The PDK used here is IHP SG13G2 with a modified .lib file: the timing, capacitance and power values were changed, while the .lef, .gds and wire RC files are unchanged. All results below are for the modified .lib, and differ from what the original PDK gives.

<file path="src/rtl/input_conditioner_pkg.sv">
// Shared definitions for the switch/button input conditioner: debounce cell state
// encodings and default timing constants for the 50 MHz board clock.
package input_conditioner_pkg;

  typedef enum logic [1:0] {
    STABLE_LO = 2'b00,
    WAIT_HI   = 2'b01,
    STABLE_HI = 2'b10,
    WAIT_LO   = 2'b11
  } db_state_e;

  // 10 ms of stable input at 50 MHz before a level change is accepted
  localparam int unsigned DEF_DEBOUNCE_CYCLES = 500000;
  localparam int unsigned DEF_CNT_W           = 20;
  // 0.5 s auto-repeat period at 50 MHz
  localparam int unsigned DEF_REPEAT_CYCLES   = 25000000;

endpackage

</file>
<file path="src/rtl/input_conditioner_debounce_cell.sv">
// One debounce channel: 2-flop synchroniser followed by a four-state debounce FSM.
// The level output changes only when the synchronised input has held for DEBOUNCE_CYCLES.
module debounce_cell
  import input_conditioner_pkg::*;
#(
  parameter int unsigned DEBOUNCE_CYCLES = DEF_DEBOUNCE_CYCLES,
  parameter int unsigned CNT_W           = DEF_CNT_W
) (
  input  logic clk,
  input  logic rst_n,
  input  logic din,
  output logic level
);

  localparam logic [CNT_W-1:0] CNT_LAST = CNT_W'(DEBOUNCE_CYCLES - 1);

  logic [1:0]       sync_q, sync_d;
  db_state_e        state_q, state_d;
  logic [CNT_W-1:0] cnt_q, cnt_d;
  logic             level_q, level_d;
  logic             sample;

  assign sample = sync_q[1];
  assign level  = level_q;

  always_comb begin
    sync_d  = {sync_q[0], din};
    state_d = state_q;
    cnt_d   = cnt_q;
    level_d = level_q;
    case (state_q)
      STABLE_LO: begin
        if (sample) begin
          state_d = WAIT_HI;
          cnt_d   = '0;
        end
      end
      WAIT_HI: begin
        if (!sample) begin
          state_d = STABLE_LO;
          cnt_d   = '0;
        end else if (cnt_q == CNT_LAST) begin
          state_d = STABLE_HI;
          level_d = 1'b1;
          cnt_d   = '0;
        end else begin
          cnt_d = cnt_q + CNT_W'(1);
        end
      end
      STABLE_HI: begin
        if (!sample) begin
          state_d = WAIT_LO;
          cnt_d   = '0;
        end
      end
      WAIT_LO: begin
        if (sample) begin
          state_d = STABLE_HI;
          cnt_d   = '0;
        end else if (cnt_q == CNT_LAST) begin
          state_d = STABLE_LO;
          level_d = 1'b0;
          cnt_d   = '0;
        end else begin
          cnt_d = cnt_q + CNT_W'(1);
        end
      end
      default: begin
        state_d = STABLE_LO;
        cnt_d   = '0;
        level_d = 1'b0;
      end
    endcase
  end

  always_ff @(posedge clk or negedge rst_n) begin
    if (!rst_n) begin
      sync_q  <= '0;
      state_q <= STABLE_LO;
      cnt_q   <= '0;
      level_q <= 1'b0;
    end else begin
      sync_q  <= sync_d;
      state_q <= state_d;
      cnt_q   <= cnt_d;
      level_q <= level_d;
    end
  end

endmodule

</file>
<file path="src/rtl/input_conditioner.sv">
// Switch/button front end: debounced switch level, one-cycle step per button press and a
// wrapping press counter. Define AUTO_REPEAT_EN to add periodic steps while the button is held.
module input_conditioner
  import input_conditioner_pkg::*;
#(
  parameter int unsigned DEBOUNCE_CYCLES = DEF_DEBOUNCE_CYCLES,
  parameter int unsigned CNT_W           = DEF_CNT_W,
  parameter bit          BTN_ACTIVE_LOW  = 1'b1,
  parameter int unsigned REPEAT_CYCLES   = DEF_REPEAT_CYCLES
) (
  input  logic       clk,
  input  logic       reset,
  input  logic       sw_raw,
  input  logic       btn_raw,
  output logic       in_clean,
  output logic       btn_level,
  output logic       step,
  output logic [7:0] press_count
);

  logic       btn_norm;
  logic       btn_prev_q, btn_prev_d;
  logic       step_q, step_d;
  logic [7:0] press_count_q, press_count_d;
  logic       press_edge;
  logic       rep_fire;

  // Normalise before synchronising so both cells see 1 = active
  assign btn_norm = BTN_ACTIVE_LOW ? ~btn_raw : btn_raw;

  debounce_cell #(
    .DEBOUNCE_CYCLES(DEBOUNCE_CYCLES),
    .CNT_W          (CNT_W)
  ) u_sw_cell (
    .clk  (clk),
    .rst_n(reset),
    .din  (sw_raw),
    .level(in_clean)
  );

  debounce_cell #(
    .DEBOUNCE_CYCLES(DEBOUNCE_CYCLES),
    .CNT_W          (CNT_W)
  ) u_btn_cell (
    .clk  (clk),
    .rst_n(reset),
    .din  (btn_norm),
    .level(btn_level)
  );

  assign press_edge = btn_level & ~btn_prev_q;

`ifdef AUTO_REPEAT_EN
  localparam int unsigned      REP_W    = (REPEAT_CYCLES > 1) ? $clog2(REPEAT_CYCLES) : 1;
  localparam logic [REP_W-1:0] REP_LAST = REP_W'(REPEAT_CYCLES - 1);

  logic [REP_W-1:0] rep_q, rep_d;

  // Timer restarts with the press step so repeats land every REPEAT_CYCLES after it
  always_comb begin
    rep_d    = rep_q;
    rep_fire = 1'b0;
    if (!btn_level || press_edge) begin
      rep_d = '0;
    end else if (rep_q == REP_LAST) begin
      rep_d    = '0;
      rep_fire = 1'b1;
    end else begin
      rep_d = rep_q + REP_W'(1);
    end
  end

  always_ff @(posedge clk or negedge reset) begin
    if (!reset) begin
      rep_q <= '0;
    end else begin
      rep_q <= rep_d;
    end
  end
`else
  logic unused_repeat;

  assign rep_fire      = 1'b0;
  assign unused_repeat = ^REPEAT_CYCLES;
`endif

  always_comb begin
    btn_prev_d    = btn_level;
    step_d        = press_edge | rep_fire;
    press_count_d = press_count_q + {7'd0, step_d};
  end

  always_ff @(posedge clk or negedge reset) begin
    if (!reset) begin
      btn_prev_q    <= 1'b0;
      step_q        <= 1'b0;
      press_count_q <= '0;
    end else begin
      btn_prev_q    <= btn_prev_d;
      step_q        <= step_d;
      press_count_q <= press_count_d;
    end
  end

  assign step        = step_q;
  assign press_count = press_count_q;

endmodule

</file>
<file path="config.mk">
export PLATFORM = ihp-sg13g2
export DESIGN_NAME = input_conditioner
export DESIGN_NICKNAME = d
export VERILOG_FILES = /design/src/rtl/input_conditioner_pkg.sv /design/src/rtl/input_conditioner_debounce_cell.sv /design/src/rtl/input_conditioner.sv
export SDC_FILE = /design/constraint.sdc
export NUM_CORES = 1
export LEC_CHECK = 0
export BUFFER_PORTS_ARGS = -buffer_cell sg13g2_buf_2
export CAP_MARGIN = 0
export CORE_ASPECT_RATIO = 2
export CORE_MARGIN = 30
export CORE_UTILIZATION = 65
export DETAILED_ROUTE_END_ITERATION = 10
export GPL_TIMING_DRIVEN = 0
export LIB_FILES = /design/modified/sg13g2_stdcell_typ_1p20V_25C.lib
export PLACE_DENSITY = 0.87
export REMOVE_ABC_BUFFERS = 1
export SYNTH_ARGS = -nofsm -noshare
export SYNTH_HDL_FRONTEND = slang
export SYNTH_SLANG_ARGS = --single-unit
</file>
<file path="constraint.sdc">
create_clock -name clk -period 7 [get_ports clk]
set_input_delay 1.05 -clock clk [delete_from_list [all_inputs] [get_ports clk]]
set_output_delay 1.05 -clock clk [all_outputs]
set_load 0.05 [all_outputs]
</file>
<file path="ihp-sg13g2_excerpts/config.mk">
# From ihp-sg13g2/config.mk (excerpt)
# A value set with ?= is a default, which the design's own settings replace.
export DONT_USE_CELLS += \
sg13g2_lgcp_1 \
sg13g2_sighold \
sg13g2_slgcp_1 \
sg13g2_dfrbp_2
export MIN_ROUTING_LAYER    ?= Metal2
export MAX_ROUTING_LAYER    ?= Metal5
</file>
<file path="ihp-sg13g2_excerpts/tech.lef">
# From ihp-sg13g2/lef/sg13g2_tech.lef (excerpt)
LAYER Metal1
  TYPE ROUTING ;
  DIRECTION HORIZONTAL ;
  PITCH 0.42 ;
  WIDTH 0.16 ;
END Metal1
LAYER Metal2
  TYPE ROUTING ;
  DIRECTION VERTICAL ;
  PITCH 0.48 ;
  WIDTH 0.20 ;
END Metal2
LAYER Metal3
  TYPE ROUTING ;
  DIRECTION HORIZONTAL ;
  PITCH 0.42 ;
  WIDTH 0.20 ;
END Metal3
LAYER Metal4
  TYPE ROUTING ;
  DIRECTION VERTICAL ;
  PITCH 0.48 ;
  WIDTH 0.20 ;
END Metal4
LAYER Metal5
  TYPE ROUTING ;
  DIRECTION HORIZONTAL ;
  PITCH 0.42 ;
  WIDTH 0.20 ;
END Metal5
# From ihp-sg13g2/lef/sg13g2_stdcell.lef (excerpt)
SITE CoreSite
  CLASS CORE ;
  SIZE 0.48 BY 3.78 ;
END CoreSite
</file>
<file path="ihp-sg13g2_excerpts/setRC.tcl">
# From ihp-sg13g2/setRC.tcl (excerpt)
# Resistance in kohm and capacitance in pF, per um of wire. Final timing uses extracted values instead.
set_layer_rc -layer Metal2 -resistance 2.53519E-03 -capacitance 1.69121E-04
set_layer_rc -layer Metal3 -resistance 1.54329E-03 -capacitance 1.82832E-04
set_layer_rc -layer Metal4 -resistance 6.31424E-04 -capacitance 1.66454E-04
set_layer_rc -layer Metal5 -resistance 6.84051E-04 -capacitance 8.57431E-05
set_wire_rc -signal -resistance 2.07259E-03 -capacitance 1.73072E-04
set_wire_rc -clock -resistance 2.48603E-03 -capacitance 1.44812E-04
</file>
<file path="ihp-sg13g2_excerpts/modified/cells.lib">
/* modified .lib (not the original values) */
/* An excerpt, not the whole library; the values are the modified ones that the flow read. It holds,
   for a selection of cell families, the type with the most total area after synthesis (run 1). It
   also covers part of the worst setup path after synthesis (run 1). Some of that path's arcs have
   their delay table, with only the index points near the path's slews and loads. Where several
   tables fit an arc's edges, the slowest sets its delay; tables that set no delay on this path are
   left out. Further tables are examples, with their first few index points only. Other cells,
   attributes and tables are omitted. */
/* /design/modified/sg13g2_stdcell_typ_1p20V_25C.lib (modified) */
library (sg13g2_stdcell_typ_1p20V_25C) {
  delay_model : table_lookup;
  capacitive_load_unit (1,pf);
  leakage_power_unit : "1pW";
  time_unit : "1ns";
  voltage_unit : "1V";
  input_threshold_pct_fall : 50;
  input_threshold_pct_rise : 50;
  nom_voltage : 1.2;
  output_threshold_pct_fall : 50;
  output_threshold_pct_rise : 50;
  slew_lower_threshold_pct_fall : 20;
  slew_lower_threshold_pct_rise : 20;
  slew_upper_threshold_pct_fall : 80;
  slew_upper_threshold_pct_rise : 80;
  power_lut_template (POWER_7x7ds1) {
    variable_1 : input_transition_time;
    variable_2 : total_output_net_capacitance;
  }
  lu_table_template (TIMING_DELAY_7x7ds1) {
    variable_1 : input_net_transition;
    variable_2 : total_output_net_capacitance;
  }
  power_lut_template (passive_POWER_7x1ds1) {
    variable_1 : input_transition_time;
  }
  cell (sg13g2_a21oi_1) {
    area : 9.072;
    cell_leakage_power : 119.056;
    pin (Y) {
      direction : "output";
      function : "!((A1*A2)+B1)";
      max_capacitance : 0.3;
    }
    pin (A1) {
      direction : "input";
      capacitance : 0.00325503;
      rise_capacitance : 0.00322479;
      fall_capacitance : 0.00328527;
    }
    pin (A2) {
      direction : "input";
      capacitance : 0.00329345;
      rise_capacitance : 0.00334349;
      fall_capacitance : 0.00324341;
    }
    pin (B1) {
      direction : "input";
      capacitance : 0.00310855;
      rise_capacitance : 0.0031847;
      fall_capacitance : 0.00303241;
    }
  }
  cell (sg13g2_a21oi_2) {
    area : 14.5152;
    pin (Y) {
      direction : "output";
      function : "!((A1*A2)+B1)";
      max_capacitance : 0.6;
      timing () {
        related_pin : "A2";
        timing_sense : negative_unate;
        timing_type : combinational;
        cell_rise (TIMING_DELAY_7x7ds1) {
          index_1 ("0.3294, 0.6408");
          index_2 ("0.001, 0.0468, 0.078");
          values ( \
            "0.21513, 0.553258, 0.734891", \
            "0.260613, 0.700253, 0.910752" \
          );
        }
      }
    }
    pin (A1) {
      direction : "input";
      capacitance : 0.00627808;
      rise_capacitance : 0.00621876;
      fall_capacitance : 0.0063374;
    }
    pin (A2) {
      direction : "input";
      capacitance : 0.0065667;
      rise_capacitance : 0.00666507;
      fall_capacitance : 0.00646834;
    }
    pin (B1) {
      direction : "input";
      capacitance : 0.00609132;
      rise_capacitance : 0.00624418;
      fall_capacitance : 0.00593844;
    }
  }
  cell (sg13g2_and2_1) {
    area : 9.072;
    pin (X) {
      direction : "output";
      function : "(A*B)";
      max_capacitance : 0.3;
      timing () {
        related_pin : "B";
        timing_sense : positive_unate;
        timing_type : combinational;
        cell_rise (TIMING_DELAY_7x7ds1) {
          index_1 ("0.0186, 0.0966");
          index_2 ("0.001, 0.0234");
          values ( \
            "0.0970842, 0.191399", \
            "0.139441, 0.234837" \
          );
        }
      }
    }
    pin (A) {
      direction : "input";
      capacitance : 0.00254256;
      rise_capacitance : 0.00254437;
      fall_capacitance : 0.00254074;
    }
    pin (B) {
      direction : "input";
      capacitance : 0.00253612;
      rise_capacitance : 0.0025895;
      fall_capacitance : 0.00248274;
    }
  }
  cell (sg13g2_and4_1) {
    area : 14.5152;
    cell_leakage_power : 142.794;
    pin (X) {
      direction : "output";
      function : "(A*B*C*D)";
      max_capacitance : 0.3;
    }
    pin (A) {
      direction : "input";
      capacitance : 0.00236977;
      rise_capacitance : 0.0023564;
      fall_capacitance : 0.00238314;
    }
    pin (B) {
      direction : "input";
      capacitance : 0.00249579;
      rise_capacitance : 0.00253026;
      fall_capacitance : 0.00246131;
    }
    pin (C) {
      direction : "input";
      capacitance : 0.00249119;
      rise_capacitance : 0.00253497;
      fall_capacitance : 0.00244741;
    }
    pin (D) {
      direction : "input";
      capacitance : 0.00249915;
      rise_capacitance : 0.00255237;
      fall_capacitance : 0.00244592;
    }
  }
  cell (sg13g2_buf_4) {
    area : 14.5152;
    pin (X) {
      direction : "output";
      function : "A";
      max_capacitance : 1.2;
      timing () {
        related_pin : "A";
        timing_sense : positive_unate;
        timing_type : combinational;
        cell_rise (TIMING_DELAY_7x7ds1) {
          index_1 ("0.0186, 0.0966");
          index_2 ("0.001, 0.0936");
          values ( \
            "0.129679, 0.268044", \
            "0.205988, 0.346518" \
          );
        }
      }
    }
    pin (A) {
      direction : "input";
      capacitance : 0.00355406;
      rise_capacitance : 0.00370483;
      fall_capacitance : 0.00340331;
    }
  }
  cell (sg13g2_buf_8) {
    area : 23.5872;
    cell_leakage_power : 990.547;
    pin (X) {
      direction : "output";
      function : "A";
      max_capacitance : 2.4;
    }
    pin (A) {
      direction : "input";
      capacitance : 0.00822315;
      rise_capacitance : 0.0083605;
      fall_capacitance : 0.00808581;
    }
  }
  cell (sg13g2_dfrbpq_1) {
    area : 48.9888;
    cell_leakage_power : 684.091;
    pin (Q) {
      direction : "output";
      function : "IQ";
      max_capacitance : 0.3;
      timing () {
        related_pin : "CLK";
        timing_sense : non_unate;
        timing_type : rising_edge;
        cell_rise (TIMING_DELAY_7x7ds1) {
          index_1 ("0.0186, 0.0966");
          index_2 ("0.001, 0.0234, 0.039");
          values ( \
            "0.17038, 0.241496, 0.28871", \
            "0.211332, 0.283075, 0.330416" \
          );
        }
      }
    }
    pin (CLK) {
      direction : "input";
      capacitance : 0.00293586;
      rise_capacitance : 0.00314751;
      fall_capacitance : 0.00268893;
      internal_power () {
        rise_power (passive_POWER_7x1ds1) {
          index_1 ("0.0186, 0.0966");
          values ( \
            "0.0082851, 0.00799537" \
          );
        }
      }
    }
    pin (D) {
      direction : "input";
      capacitance : 0.0015048;
      rise_capacitance : 0.0014941;
      fall_capacitance : 0.0015155;
    }
    pin (RESET_B) {
      direction : "input";
      capacitance : 0.00539186;
      rise_capacitance : 0.00540239;
      fall_capacitance : 0.00538308;
    }
    ff (IQ,IQN) {
      clear : "RESET_B'";
      clocked_on : "CLK";
      next_state : "D";
    }
  }
  cell (sg13g2_inv_1) {
    area : 5.4432;
    cell_leakage_power : 77.4939;
    pin (Y) {
      direction : "output";
      function : "!(A)";
      max_capacitance : 0.3;
      timing () {
        related_pin : "A";
        timing_sense : negative_unate;
        timing_type : combinational;
        cell_rise (TIMING_DELAY_7x7ds1) {
          index_1 ("0.0186, 0.0966");
          index_2 ("0.001, 0.0234, 0.039");
          values ( \
            "0.0320809, 0.132439, 0.199894", \
            "0.0621401, 0.198711, 0.268854" \
          );
        }
      }
    }
    pin (A) {
      direction : "input";
      capacitance : 0.00355564;
      rise_capacitance : 0.00361981;
      fall_capacitance : 0.00349148;
    }
  }
  cell (sg13g2_mux2_1) {
    area : 18.144;
    cell_leakage_power : 322.704;
    pin (X) {
      direction : "output";
      function : "(!S*A0)+(S*A1)";
      max_capacitance : 0.3;
      timing () {
        related_pin : "S";
        timing_sense : negative_unate;
        timing_type : combinational;
        when : "(A0 * !A1)";
        cell_fall (TIMING_DELAY_7x7ds1) {
          index_1 ("0.0966, 0.174, 0.3294");
          index_2 ("0.001, 0.0234");
          values ( \
            "0.323345, 0.447434", \
            "0.36334, 0.487208", \
            "0.42071, 0.544754" \
          );
        }
      }
    }
    pin (A0) {
      direction : "input";
      capacitance : 0.00308641;
      rise_capacitance : 0.00313354;
      fall_capacitance : 0.00303927;
    }
    pin (A1) {
      direction : "input";
      capacitance : 0.00320192;
      rise_capacitance : 0.00324886;
      fall_capacitance : 0.00315498;
    }
    pin (S) {
      direction : "input";
      capacitance : 0.00560584;
      rise_capacitance : 0.00565721;
      fall_capacitance : 0.00555447;
    }
  }
  cell (sg13g2_nand2_1) {
    area : 7.2576;
    cell_leakage_power : 103.182;
    pin (Y) {
      direction : "output";
      function : "!(A*B)";
      max_capacitance : 0.3;
      internal_power () {
        related_pin : "B";
        rise_power (POWER_7x7ds1) {
          index_1 ("0.0186, 0.0966, 0.174");
          index_2 ("0.001, 0.0234");
          values ( \
            "0.00170715, 0.00183627", \
            "0.00157364, 0.00171714", \
            "0.00167546, 0.00166317" \
          );
        }
      }
    }
    pin (A) {
      direction : "input";
      capacitance : 0.0032611;
      rise_capacitance : 0.00330823;
      fall_capacitance : 0.00321397;
    }
    pin (B) {
      direction : "input";
      capacitance : 0.00336528;
      rise_capacitance : 0.00349851;
      fall_capacitance : 0.00323203;
    }
  }
  cell (sg13g2_nand4_1) {
    area : 10.8864;
    pin (Y) {
      direction : "output";
      function : "!(A*B*C*D)";
      max_capacitance : 0.3;
      timing () {
        related_pin : "B";
        timing_sense : negative_unate;
        timing_type : combinational;
        cell_fall (TIMING_DELAY_7x7ds1) {
          index_1 ("0.0186, 0.0966, 0.174");
          index_2 ("0.001, 0.0234");
          values ( \
            "0.14031, 0.49092", \
            "0.191296, 0.554013", \
            "0.227606, 0.613842" \
          );
        }
      }
    }
    pin (A) {
      direction : "input";
      capacitance : 0.00324426;
      rise_capacitance : 0.00327979;
      fall_capacitance : 0.00320873;
    }
    pin (B) {
      direction : "input";
      capacitance : 0.00340168;
      rise_capacitance : 0.00351089;
      fall_capacitance : 0.00329247;
    }
    pin (C) {
      direction : "input";
      capacitance : 0.00342285;
      rise_capacitance : 0.00354641;
      fall_capacitance : 0.00329928;
    }
    pin (D) {
      direction : "input";
      capacitance : 0.00338925;
      rise_capacitance : 0.00352704;
      fall_capacitance : 0.00325148;
    }
  }
  cell (sg13g2_nor2_1) {
    area : 7.2576;
    cell_leakage_power : 84.582;
    pin (Y) {
      direction : "output";
      function : "!(A+B)";
      max_capacitance : 0.3;
      timing () {
        related_pin : "A";
        timing_sense : negative_unate;
        timing_type : combinational;
        cell_rise (TIMING_DELAY_7x7ds1) {
          index_1 ("0.0186, 0.0966, 0.174");
          index_2 ("0.001, 0.0234, 0.039");
          values ( \
            "0.0771841, 0.318167, 0.483361", \
            "0.120724, 0.375434, 0.541183", \
            "0.144381, 0.425401, 0.593264" \
          );
        }
      }
    }
    pin (A) {
      direction : "input";
      capacitance : 0.00291905;
      rise_capacitance : 0.00289169;
      fall_capacitance : 0.00294641;
    }
    pin (B) {
      direction : "input";
      capacitance : 0.0028023;
      rise_capacitance : 0.00287306;
      fall_capacitance : 0.00273153;
    }
  }
  cell (sg13g2_o21ai_1) {
    area : 9.072;
    cell_leakage_power : 158.3;
    pin (Y) {
      direction : "output";
      function : "!((A1+A2)*B1)";
      max_capacitance : 0.3;
      timing () {
        related_pin : "A1";
        timing_sense : negative_unate;
        timing_type : combinational;
        cell_rise (TIMING_DELAY_7x7ds1) {
          index_1 ("0.0186, 0.0966, 0.174");
          index_2 ("0.001, 0.0234, 0.039");
          values ( \
            "0.102267, 0.342149, 0.506406", \
            "0.145883, 0.391729, 0.556418", \
            "0.174243, 0.43416, 0.599452" \
          );
        }
      }
      internal_power () {
        related_pin : "B1";
        rise_power (POWER_7x7ds1) {
          index_1 ("0.0186, 0.0966, 0.174");
          index_2 ("0.001, 0.0234, 0.039");
          values ( \
            "0.00136365, 0.00177718, 0.00177104", \
            "0.00124016, 0.00158713, 0.0016185", \
            "0.00135955, 0.00147065, 0.00158044" \
          );
        }
      }
    }
    pin (A1) {
      direction : "input";
      capacitance : 0.00448416;
      rise_capacitance : 0.00460736;
      fall_capacitance : 0.00436096;
    }
    pin (A2) {
      direction : "input";
      capacitance : 0.004443;
      rise_capacitance : 0.00469163;
      fall_capacitance : 0.00419437;
    }
    pin (B1) {
      direction : "input";
      capacitance : 0.00426881;
      rise_capacitance : 0.00438849;
      fall_capacitance : 0.00414912;
    }
  }
  cell (sg13g2_or3_1) {
    area : 12.7008;
    cell_leakage_power : 185.323;
    pin (X) {
      direction : "output";
      function : "(A+B+C)";
      max_capacitance : 0.3;
      timing () {
        related_pin : "A";
        timing_sense : positive_unate;
        timing_type : combinational;
        cell_rise (TIMING_DELAY_7x7ds1) {
          index_1 ("0.0186, 0.0966");
          index_2 ("0.001, 0.0234");
          values ( \
            "0.102645, 0.210193", \
            "0.167653, 0.275828" \
          );
        }
      }
    }
    pin (A) {
      direction : "input";
      capacitance : 0.00254235;
      rise_capacitance : 0.00255271;
      fall_capacitance : 0.00253199;
    }
    pin (B) {
      direction : "input";
      capacitance : 0.00247708;
      rise_capacitance : 0.00251309;
      fall_capacitance : 0.00244106;
    }
    pin (C) {
      direction : "input";
      capacitance : 0.00235502;
      rise_capacitance : 0.0024494;
      fall_capacitance : 0.00226064;
    }
  }
  cell (sg13g2_xnor2_1) {
    area : 14.5152;
    cell_leakage_power : 218.139;
    pin (Y) {
      direction : "output";
      function : "!(A^B)";
      max_capacitance : 0.3;
      timing () {
        related_pin : "A";
        timing_sense : non_unate;
        timing_type : combinational;
        cell_rise (TIMING_DELAY_7x7ds1) {
          index_1 ("0.0186, 0.0966");
          index_2 ("0.001, 0.0234, 0.039");
          values ( \
            "0.102809, 0.352324, 0.522296", \
            "0.154862, 0.413122, 0.583781" \
          );
        }
      }
    }
    pin (A) {
      direction : "input";
      capacitance : 0.00697102;
      rise_capacitance : 0.00701218;
      fall_capacitance : 0.00692986;
    }
    pin (B) {
      direction : "input";
      capacitance : 0.0063095;
      rise_capacitance : 0.00633592;
      fall_capacitance : 0.00628309;
    }
  }
}
</file>
Results with the modified .lib:
; ---- Word level (Yosys, flattened, before mapping)
; Index checks and enable logic that the tools add are counted.
[word_totals]
elab_cells = 87
inputBits = 4
output_inout_bits = 11
ff_bits = 60
[classes]
n_eq_ne = 24
add_sub_neg = 3
n_reduce_logical = 10
bitwise_logic = 3
n_mux = 36
[op_table]
columns = operator, n
row1 = $mux W20, 10
row2 = $pmux W20 S4, 2
row3 = $add A20 B1 Y20 const B, 2
row4 = $eq A20 B19 Y1 const B, 2
row5 = $mux W2, 12
row6 = $ne A2 B1 Y1 const B, 8
row7 = $pmux W2 S4, 2
row8 = $reduce_and A5 Y1, 2
row9 = $add A8 B1 Y8, 1
row10 = $eq A2 B2 Y1 const B, 4
row11 = $mux W1, 8
row12 = $ne A2 B2 Y1 const B, 4
row13 = $reduce_and A4 Y1, 2
row14 = $ne A3 B1 Y1 const B, 2
row15 = $ne A3 B3 Y1 const B, 2
row16 = $eq A2 B1 Y1 const B, 2
row17 = $logic_not A2 Y1, 2
row18 = $pmux W1 S2, 2
row19 = $reduce_and A2 Y1, 2
row20 = $reduce_bool A2 Y1, 2
row21 = $not A1 Y1, 2
row22 = $and A1 B1 Y1, 1

; ---- Depth between registers and ports, before layout
; Gate-level depths: netlist (run 1).
[depth]
depth_word = 4
ltp_mapped = 7
depth_no_buf = 5

; ---- Cells and area by module
; Synthesis (run 1) repeated with hierarchy kept, for this count alone.
[unflattened]
cells_unflattened = 325
area_unflattened_um2 = 5577.4
[modules_own_cells]
columns = module, area_per_inst_um2, n_inst, cells_per_inst, seq_area_each_um2
row1 = debounce_cell, 2420.4, 2, 146, 1224.7
row2 = input_conditioner, 736.6, 1, 33, 489.9

; ---- Worst setup path after synthesis (run 1)
; OpenSTA, ideal clock, no wires.
[synth_timing]
path_type = reg2reg
startpoint = register u_sw_cell.cnt_q[1]
endpoint = register u_sw_cell.state_q[1]
path_slack_ns = 4.672
synth_period_minus_slack_ns = 2.328
path_stages_with_launch = 8
setup_time_ns = 0.144
n_path_buf = 2
t_arrival_ns = 2.184
t_required_ns = 6.856
cell_sequence = dfrbpq_1 -> and4_1 -> buf_8 -> and2_1 -> buf_4 -> nand4_1 -> a21oi_2 -> mux2_1
[synth_between]
elab_chain_len = 3
elab_cells_between_ends = 4
classes_between = eq/ne: 3 / reduce/logical: 1
[synth_rtl]
columns = element, line_no
row1 = "start, declared", input_conditioner_debounce_cell.sv:19  ; logic [CNT_W-1:0] cnt_q, cnt_d;
row2 = "start signal, assigned", input_conditioner_debounce_cell.sv:85  ; cnt_q <= cnt_d;
row3 = $eq A20 B19 Y1 *, "input_conditioner_debounce_cell.sv:42, input_conditioner_debounce_cell.sv:60"
row4 = $ne A3 B1 Y1 (no source line) or $ne A3 B3 Y1 (tied branches), --
row5 = $reduce_and A4 Y1 (no source line) *, --
row6 = "end signal, assigned", input_conditioner_debounce_cell.sv:84  ; state_q <= state_d;
row7 = "end, declared", input_conditioner_debounce_cell.sv:18  ; db_state_e state_q, state_d;
; Every way passes the cells marked *; elsewhere a longest branch is shown, timed or not.
; A chain may end at the register's enable or synchronous reset.

; ---- Worst setup path in the final report (run 1)
[layout_timing]
startpoint = register u_btn_cell.cnt_q[5]
endpoint = register u_btn_cell.cnt_q[19]
[layout_between]
elab_chain_len = 4
elab_cells_between_ends = 6
classes_between = add/sub: 1 / eq/ne: 1 / mux: 4
[layout_rtl]
columns = element, line_no
row1 = "start, declared", input_conditioner_debounce_cell.sv:19
row2 = "start signal, assigned", input_conditioner_debounce_cell.sv:85
row3 = $add A20 B1 Y20 or $eq A20 B19 Y1 (tied branches), --
row4 = $mux W20 *, "input_conditioner_debounce_cell.sv:42, input_conditioner_debounce_cell.sv:60"
row5 = "$mux W20, on equally long branches", "input_conditioner_debounce_cell.sv:57, input_conditioner_debounce_cell.sv:39"
row6 = $pmux W20 S4 *, input_conditioner_debounce_cell.sv:31  ; case (state_q)
; Marked as above.

; ---- Use of the excerpt's cells after synthesis (run 1)
[synth_cells_by_type]
columns = lib_cell, n, area_um2
row1 = dfrbpq_1, 60, 2939.3
row2 = o21ai_1, 35, 317.5
row3 = nand2_1, 34, 246.8
row4 = xnor2_1, 16, 232.2
row5 = nand4_1, 19, 206.8
row6 = nor2_1, 22, 159.7
row7 = a21oi_1, 17, 154.2
row8 = and4_1, 6, 87.1
row9 = mux2_1, 4, 72.6
row10 = buf_8, 3, 70.8
row11 = inv_1, 13, 70.8
row12 = and2_1, 7, 63.5
row13 = or3_1, 3, 38.1
row14 = a21oi_2, 1, 14.5
row15 = buf_4, 1, 14.5
row16 = types not in the excerpt (18), 85, 898.0
row17 = total, 326, 5586.4

; ---- Cell delays on the worst setup path before layout (run 1)
; OpenSTA, ideal clock, no wires.
[synth_launch]
path_type = reg2reg
launch_clock_arrival_ns = 0.0000
[synth_arcs]
columns = lib_cell, pins, edges, input_slew_ns, fanout, load_cap_pF, arc_delay_ns, out_arrival_ns
row1 = dfrbpq_1, CLK to Q, rise to rise, 0.0000, 5, 0.0185, 0.2162, 0.2162
row2 = and4_1, B to X, rise to rise, 0.0921, 1, 0.0084, 0.2504, 0.4666
row3 = buf_8, A to X, rise to rise, 0.0819, 7, 0.0247, 0.1756, 0.6422
row4 = and2_1, B to X, rise to rise, 0.0524, 1, 0.0037, 0.1269, 0.7691
row5 = buf_4, A to X, rise to rise, 0.0421, 6, 0.0220, 0.1842, 0.9533
row6 = nand4_1, B to Y, rise to fall, 0.0731, 5, 0.0229, 0.5263, 1.4796
row7 = a21oi_2, A2 to Y, fall to rise, 0.5664, 2, 0.0085, 0.3180, 1.7977
row8 = mux2_1, S to X, rise to fall, 0.2281, 1, 0.0015, 0.3862, 2.1838
[synth_path_end]
t_arrival_ns = 2.1838
t_required_ns = 6.8561
path_slack_ns = 4.6723

Results with the modified .lib:
==> flow_metrics.tcl, run 1 <==
set metrics [dict create \
    cts_tree "done" \
    critPathArrivalTime_ns 3.44 \
    metal3_length_um 3160 \
    drive_above_1_share_pct 10.6 \
    grt_util_all_layers_pct 5.95 \
    hold_violations 0 \
    synth_top_area_share_pct 52.6 \
    nets 370 \
    finalMaxSlewViolations 0 \
    ctsRootBufferMaster "buf_4" \
    path_cells "buf_1 -> nand4_1 -> nor4_2 -> nor2b_2 -> a21oi_1 -> nand2b_1" \
    insertion_delay_ns 0.66 \
    final_cells 368 \
    ys_seq_elements 60 \
    fin_area_mm2 0.00612 \
    dr.pass1.iters 4 \
    drv_fanout 1 \
    crit_slowest_cell "nand4_1" \
    p_leak_nw 211 \
    drv_cap 0 \
    numClockSinks 60 \
    cts.path.max_buffers 2 \
    die_y_um 191 \
    avgRoutedWirePerCell_um 26.5 \
    grt_overflow 0 \
    grt_max_degree 17 \
    avgSynthCellArea_um2 17.1 \
    totalWireLength_um 9760 \
    h-tree-depth 4 \
    cts_buffers 17 \
    setup_viol 0 \
    place_hpwl_um 7100 \
    ios 15 \
    die_w_um 126 \
    syn-cell-area_mm2 0.00559 \
    fin_crit_sh_pct 41.9 \
    core_area_mm2 0.00839 \
    synth_top_cell_by_area "dfrbpq_1" \
    io_buffer_count 14 \
    worstHoldStart "u_btn_cell.sync_q[0]" \
    grt_pass1_wl_um 15600 \
    cp_num_buf_inv 1 \
    cts-hold-fix-buffers 0 \
    diodes 0 \
    synth_area_leaders "dfrbpq_1 53%, o21ai_1 5.7%, nand2_1 4.4%" \
    tap-cell-count 0 \
    cts_resized 0 \
    ys_seq_area_share_pct 52.6 \
    vias 2588 \
    tns_ns 0 \
    crit_start "u_btn_cell.cnt_q[5]" \
    num-fill-cells 358 \
    worstHoldPathType "reg2reg" \
    ys_warn_count 1 \
    die-area_mm2 0.0240 \
    ir_drop_mv 1.16 \
    syn-instance-count 326 \
    drc_errors 0 \
    gp_congestion 0.468 \
    critPathMaxFanout 8 \
    timing.rr.start "u_btn_cell.cnt_q[5]" \
    maxUsedRoutingLayer "Metal5" \
    drtAntennaViolNets 0 \
    end_kind "flop" \
    outcome "finished, violations left" \
    slew_headroom_pct 68.5 \
    rows 34 \
    synth_common_cells "60 x dfrbpq_1, 35 x o21ai_1, 34 x nand2_1" \
    skew_ns 0.00677 \
    grt_pass1_vias 2392 \
    placed_cells 347 \
    tightest_slew_ns 0.790 \
    antenna_found_initial 0 \
    synth_cell_type_count 33 \
    initial_core_util_pct 66.6 \
    viasPerCell 7.03 \
    crit_type "reg2reg" \
    clock.fmax_mhz 341 \
    slowest_delay_ns 0.80 \
    worstPathRequired_ns 7.51 \
    rsz0062_at_grt "false" \
    wl_metal2_um 5810 \
    synth.most_common_cell "dfrbpq_1" \
    cp_top_family "simple AND/OR/NAND/NOR gates" \
    cp-start-kind "flop" \
    period_needed_ns 2.93 \
    violations "fanout limit" \
    place_area_mm2 0.00570 \
    drt_iter0_drc 204 \
    cts.clk_slew.worst_paths_ns 0.07 \
    cts_setup_buffers 0 \
    metal4_wirelength_um 789 \
    p_per_area_mw_per_mm2 126 \
    areaGrowthSynthToFinish_pct 9.48 \
    synth_flop_cell "dfrbpq_1" \
]
[placed cells by master (no fill, tap or decap)]
cell,instances
nor4_2,3
buf_1,22
nand2_1,34
o21ai_1,35
inv_1,17
nand2b_1,9
nor3_2,2
buf_4,1
xnor2_1,16
nand4_1,19
nor4_1,6
a21oi_1,17
nor2b_2,1
mux2_1,4
dfrbpq_1,60
or3_1,3
and3_1,2
buf_8,16
a22oi_1,4
and2_1,7
buf_2,14
xor2_1,7
nand3_1,20
a21o_1,3
and4_1,6
or2_1,4
nand2_2,1
nor2_1,22
or4_1,1
a21oi_2,1
nor3_1,9
nor2b_1,1
nand3b_1,1
[area by class of cell]
type,count,area [um^2],share of cell area [%]
clock buffers,17,392,6.41
multi-input cells,238,2410,39.3
repair buffers,36,287,4.69
clock inverters,4,21.8,0.356
flip-flops and latches,60,2940,48.1
inverters,13,70.8,1.16
[final timing paths]
check / to / slack [ns] / depth (start not counted)
min reg2reg: u_btn_cell.sync_q[1] / 0.22 / 0
min in group asynchronous: u_sw_cell.cnt_q[12] / 1.26 / 3
min: u_btn_cell.sync_q[1] / 0.22 / 0
max: u_btn_cell.cnt_q[19] / 4.07 / 6
max in group asynchronous: step / 4.54 / 5
max reg2reg: u_btn_cell.cnt_q[19] / 4.07 / 6
[registers in the layout (all words and copies together), names as in the netlist]
signal              count
u_btn_cell.cnt_q       20
u_sw_cell.cnt_q        20
press_count             8
u_btn_cell.state_q      2
u_btn_cell.sync_q       2
u_sw_cell.state_q       2
u_sw_cell.sync_q        2
btn_prev_q              1
step                    1
u_btn_cell.level        1
u_sw_cell.level         1
[per-stage QoR]
step | hold WS (ns) | utilization [%] | setup slack [ns] | power, mW
4_1_cts | 0.225 | 72.9 | 4.09 | 0.774
3_3_place_gp | 0.204 | 66.1 | 4.14 | 0.472
3_5_place_dp | 0.204 | 68.0 | 3.88 | 0.484
6_report | 0.223 | 72.9 | 4.07 | 0.772
5_1_grt | 0.232 | 72.9 | 3.75 | 0.802
2_1_floorplan | 0.201 | - | 4.70 | 0.446
[metal layers]
layer	global-route usage, %	vias to the layer above
Metal2	18.2	1186
Metal1	-	1283
Metal4	0.699	2
Metal5	0	-
Metal3	6.44	117
[worst register-to-register path, delay by kind of cell, from the launching register on]
| kind | cells | stage delay [ns] |
|---|---|---|
| simple gates | 4 | 2.03 |
| buf+inv | 1 | 0.32 |
| flops | 1 | 0.23 |
| compound gates | 1 | 0.21 |
[power breakdown]
part | switching (mW) | total, mW | internal, mW
Clock | 0.0989 | 0.293 | 0.194
Combinational | 0.0739 | 0.0985 | 0.0245
Sequential | 0.0168 | 0.380 | 0.364
Total | 0.190 | 0.772 | 0.582
[cells by family (layout without fill, tap and decap cells)]
group                     count (synthesis)  after routing  synth area share, %
buffers and inverters                    28             70                 4.32
AOI/OAI and AO/OA                        60             60                 10.2
muxes                                     4              4                 1.30
and+or+nand+nor                         151            151                 25.6
xor gates and xnor gates                 23             23                 5.98
DFF                                      60             60                 52.6
Power figures use the tool's default switching activity.
==> inputs of run 2 (changes only) <==
--- a/config.mk
+++ b/config.mk
@@ -9,11 +9,11 @@
 export CAP_MARGIN = 0
 export CORE_ASPECT_RATIO = 2
 export CORE_MARGIN = 30
-export CORE_UTILIZATION = 65
+export CORE_UTILIZATION = 54
 export DETAILED_ROUTE_END_ITERATION = 10
 export GPL_TIMING_DRIVEN = 0
 export LIB_FILES = /design/modified/sg13g2_stdcell_typ_1p20V_25C.lib
-export PLACE_DENSITY = 0.87
+export PLACE_DENSITY = 0.77
 export REMOVE_ABC_BUFFERS = 1
 export SYNTH_ARGS = -nofsm -noshare
 export SYNTH_HDL_FRONTEND = slang
==> constraint.sdc (replaced) <==
create_clock -name clk -period 2.6 [get_ports clk]
set_input_delay 0.39 -clock clk [delete_from_list [all_inputs] [get_ports clk]]
set_output_delay 0.39 -clock clk [all_outputs]
set_load 0.05 [all_outputs]
Results with the modified .lib:
==> run 2 against run 1 <==
Net effect: the flow still finishes with violations (fanout limit); sequential power increased to 2.7 times the previous value; critical path type unchanged; critical path depth unchanged; cell count is 6.0% higher; register-to-register slack got worse by 3.9 ns; global-route usage shrank 0.72 points; maximum frequency increased by 19%; combinational power grew to 2.8 times the previous value; die area is 12% higher; via count fell by 0.27%; highest routed layer is now Metal4; wire length fell by 0.10%.
==> flow_metrics.tcl, run 2 (same netlist as run 1, synthesis figures left out) <==
set metrics [dict create \
    rows 37 \
    grt_util_all_layers_pct 5.23 \
    cp-start-kind "flop" \
    nets 392 \
    drc_errors 0 \
    h-tree-depth 4 \
    tightest_slew_ns 0.538 \
    drv_fanout 1 \
    core_area_mm2 0.0100 \
    period_needed_ns 2.46 \
    place_hpwl_um 7290 \
    critPathArrivalTime_ns 2.89 \
    vias 2581 \
    final_util_pct 66.6 \
    viasPerCell 6.62 \
    tap-cell-count 0 \
    drive_above_1_share_pct 11.3 \
    numClockSinks 60 \
    drtAntennaViolNets 0 \
    seq_area_mm2 0.00294 \
    skew_ns 0.00371 \
    timing.critical_path.mode_cell "nand4_1" \
    drt_iter0_drc 206 \
    diodes 0 \
    cp_top_family "simple AND/OR/NAND/NOR gates" \
    antenna_found_initial 0 \
    placed_cells 348 \
    io_buffer_count 14 \
    multi_input_area_mm2 0.00241 \
    grt_pass1_vias 2471 \
    areaGrowthSynthToFinish_pct 19.2 \
    die-area_mm2 0.0269 \
    crit_type "reg2reg" \
    slowest_delay_ns 0.41 \
    totalWireLength_um 9750 \
    worstPathRequired_ns 3.03 \
    cts_tree "done" \
    layout_commonest_cell "dfrbpq_1" \
    p_per_area_mw_per_mm2 399 \
    setup_viol 0 \
    die_y_um 204 \
    outcome "finished, violations left" \
    worstHoldPathType "reg2reg" \
    clock.fmax_mhz 407 \
    initial_core_util_pct 55.8 \
    ir_drop_mv 5.03 \
    hold_violations 0 \
    critPathMaxFanout 5 \
    crit_slowest_cell "nand4_1" \
    cp_num_buf_inv 1 \
    gp_congestion 0.475 \
    grt_overflow 0 \
    ctsRootBufferMaster "buf_8" \
    end_kind "flop" \
    avgRoutedWirePerCell_um 25.0 \
    die_w_um 132 \
    path_cells "nand4_1 -> nor4_2 -> nand4_1 -> buf_2 -> a21oi_2 -> mux2_1" \
    cts.clk_slew.worst_paths_ns 0.06 \
    cts_buffers 17 \
    cts.path.max_buffers 2 \
    final_cells 390 \
    drv_cap 0 \
    num-fill-cells 470 \
    mostFrequentLayoutCells "60 x dfrbpq_1, 37 x buf_1, 35 x o21ai_1" \
    p_leak_nw 294 \
    grt_max_degree 17 \
    grt_pass1_wl_um 15900 \
    violations "fanout limit" \
    rsz0062_at_grt "true" \
    dr.pass1.iters 5 \
    ios 15 \
    finalMaxSlewViolations 0 \
    insertion_delay_ns 0.57 \
    fin_crit_sh_pct 94.6 \
    slew_headroom_pct 78.6 \
]
## run 2: cell count changes in the layout (fill, tap and decap cells not counted)
| cell | previous run | this run |
|---|---|---|
| buf_1 | 22 | 37 |
| buf_16 | 0 | 16 |
| buf_2 | 14 | 19 |
| buf_4 | 1 | 0 |
| buf_8 | 16 | 1 |
| dlygate4sd3_1 | 0 | 2 |
## run 2: layout make-up
type                    instances  share of cell area [%]
multi-input cells             238                    36.1
repair buffers                 58                    7.11
clock buffers                  17                    11.3
clock inverters                 4                   0.327
flip-flops and latches         60                    44.1
inverters                      13                    1.06
## run 2: per-layer routing
layer / GRT usage, % / routed length (um) / vias up / share of wire, %
Metal1: - / - / 1323 / -
Metal2: 15.7 / 5730 / 1135 / 59
Metal5: 0 / 0 / - / 0
Metal4: 0.203 / 796 / 0 / 8.2
Metal3: 6.21 / 3220 / 123 / 33
## run 2: timing repair
| item | 4_1_cts | 5_1_grt |
|---|---|---|
| hold buffers | 2 | 0 |
| setup buffers | 7 | 12 |
| cloned | 0 | 0 |
| resized for setup | 0 | 0 |
| setup endpoints to repair | 13 | 20 |
| hold endpoints to repair | 2 | 0 |
| pin swaps | 3 | 6 |
## run 2: per-stage QoR
stage / power (mW) / hold WS (ns) / setup TNS (ns) / instance area (um^2) / setup WS, ns
finish: 2.66 / 0.219 / 0 / 6660 / 0.141
global route: 2.76 / 0.221 / -0.0510 / 6660 / -0.0338
CTS: 2.68 / 0.220 / 0 / 6570 / 0.00702
detailed placement: 1.31 / 0.202 / -0.631 / 5710 / -0.102
global placement: 1.28 / 0.202 / -2.71 / 5540 / -0.294
floorplan: 1.20 / 0.201 / 0 / 5420 / 0.302
## run 2: worst paths after layout
kind,from,endpoint,slack (ns),depth (start not counted)
worst max-delay path,u_sw_cell.cnt_q[15],u_sw_cell.state_q[1],0.14,6
worst min-delay path,u_btn_cell.sync_q[0],u_btn_cell.sync_q[1],0.22,0
worst max register to register,u_sw_cell.cnt_q[15],u_sw_cell.state_q[1],0.14,6
worst min register to register,u_btn_cell.sync_q[0],u_btn_cell.sync_q[1],0.22,0
max in group asynchronous,reset,u_btn_cell.cnt_q[3],1.64,3
min in group asynchronous,reset,u_sw_cell.cnt_q[7],0.73,3
## run 2: worst reg2reg max path, stage delays in order, from the launching register on
cell and delay, ns:
dfrbpq_1 0.28, nand4_1 0.38, nor4_2 0.33, nand4_1 0.41, buf_2 0.33, a21oi_2 0.21
mux2_1 0.38
## run 2: report_power, final
group | internal [mW] | switching [mW]
combinational | 0.0719 | 0.203
sequential | 0.982 | 0.0471
clock | 1.03 | 0.330
total | 2.08 | 0.580
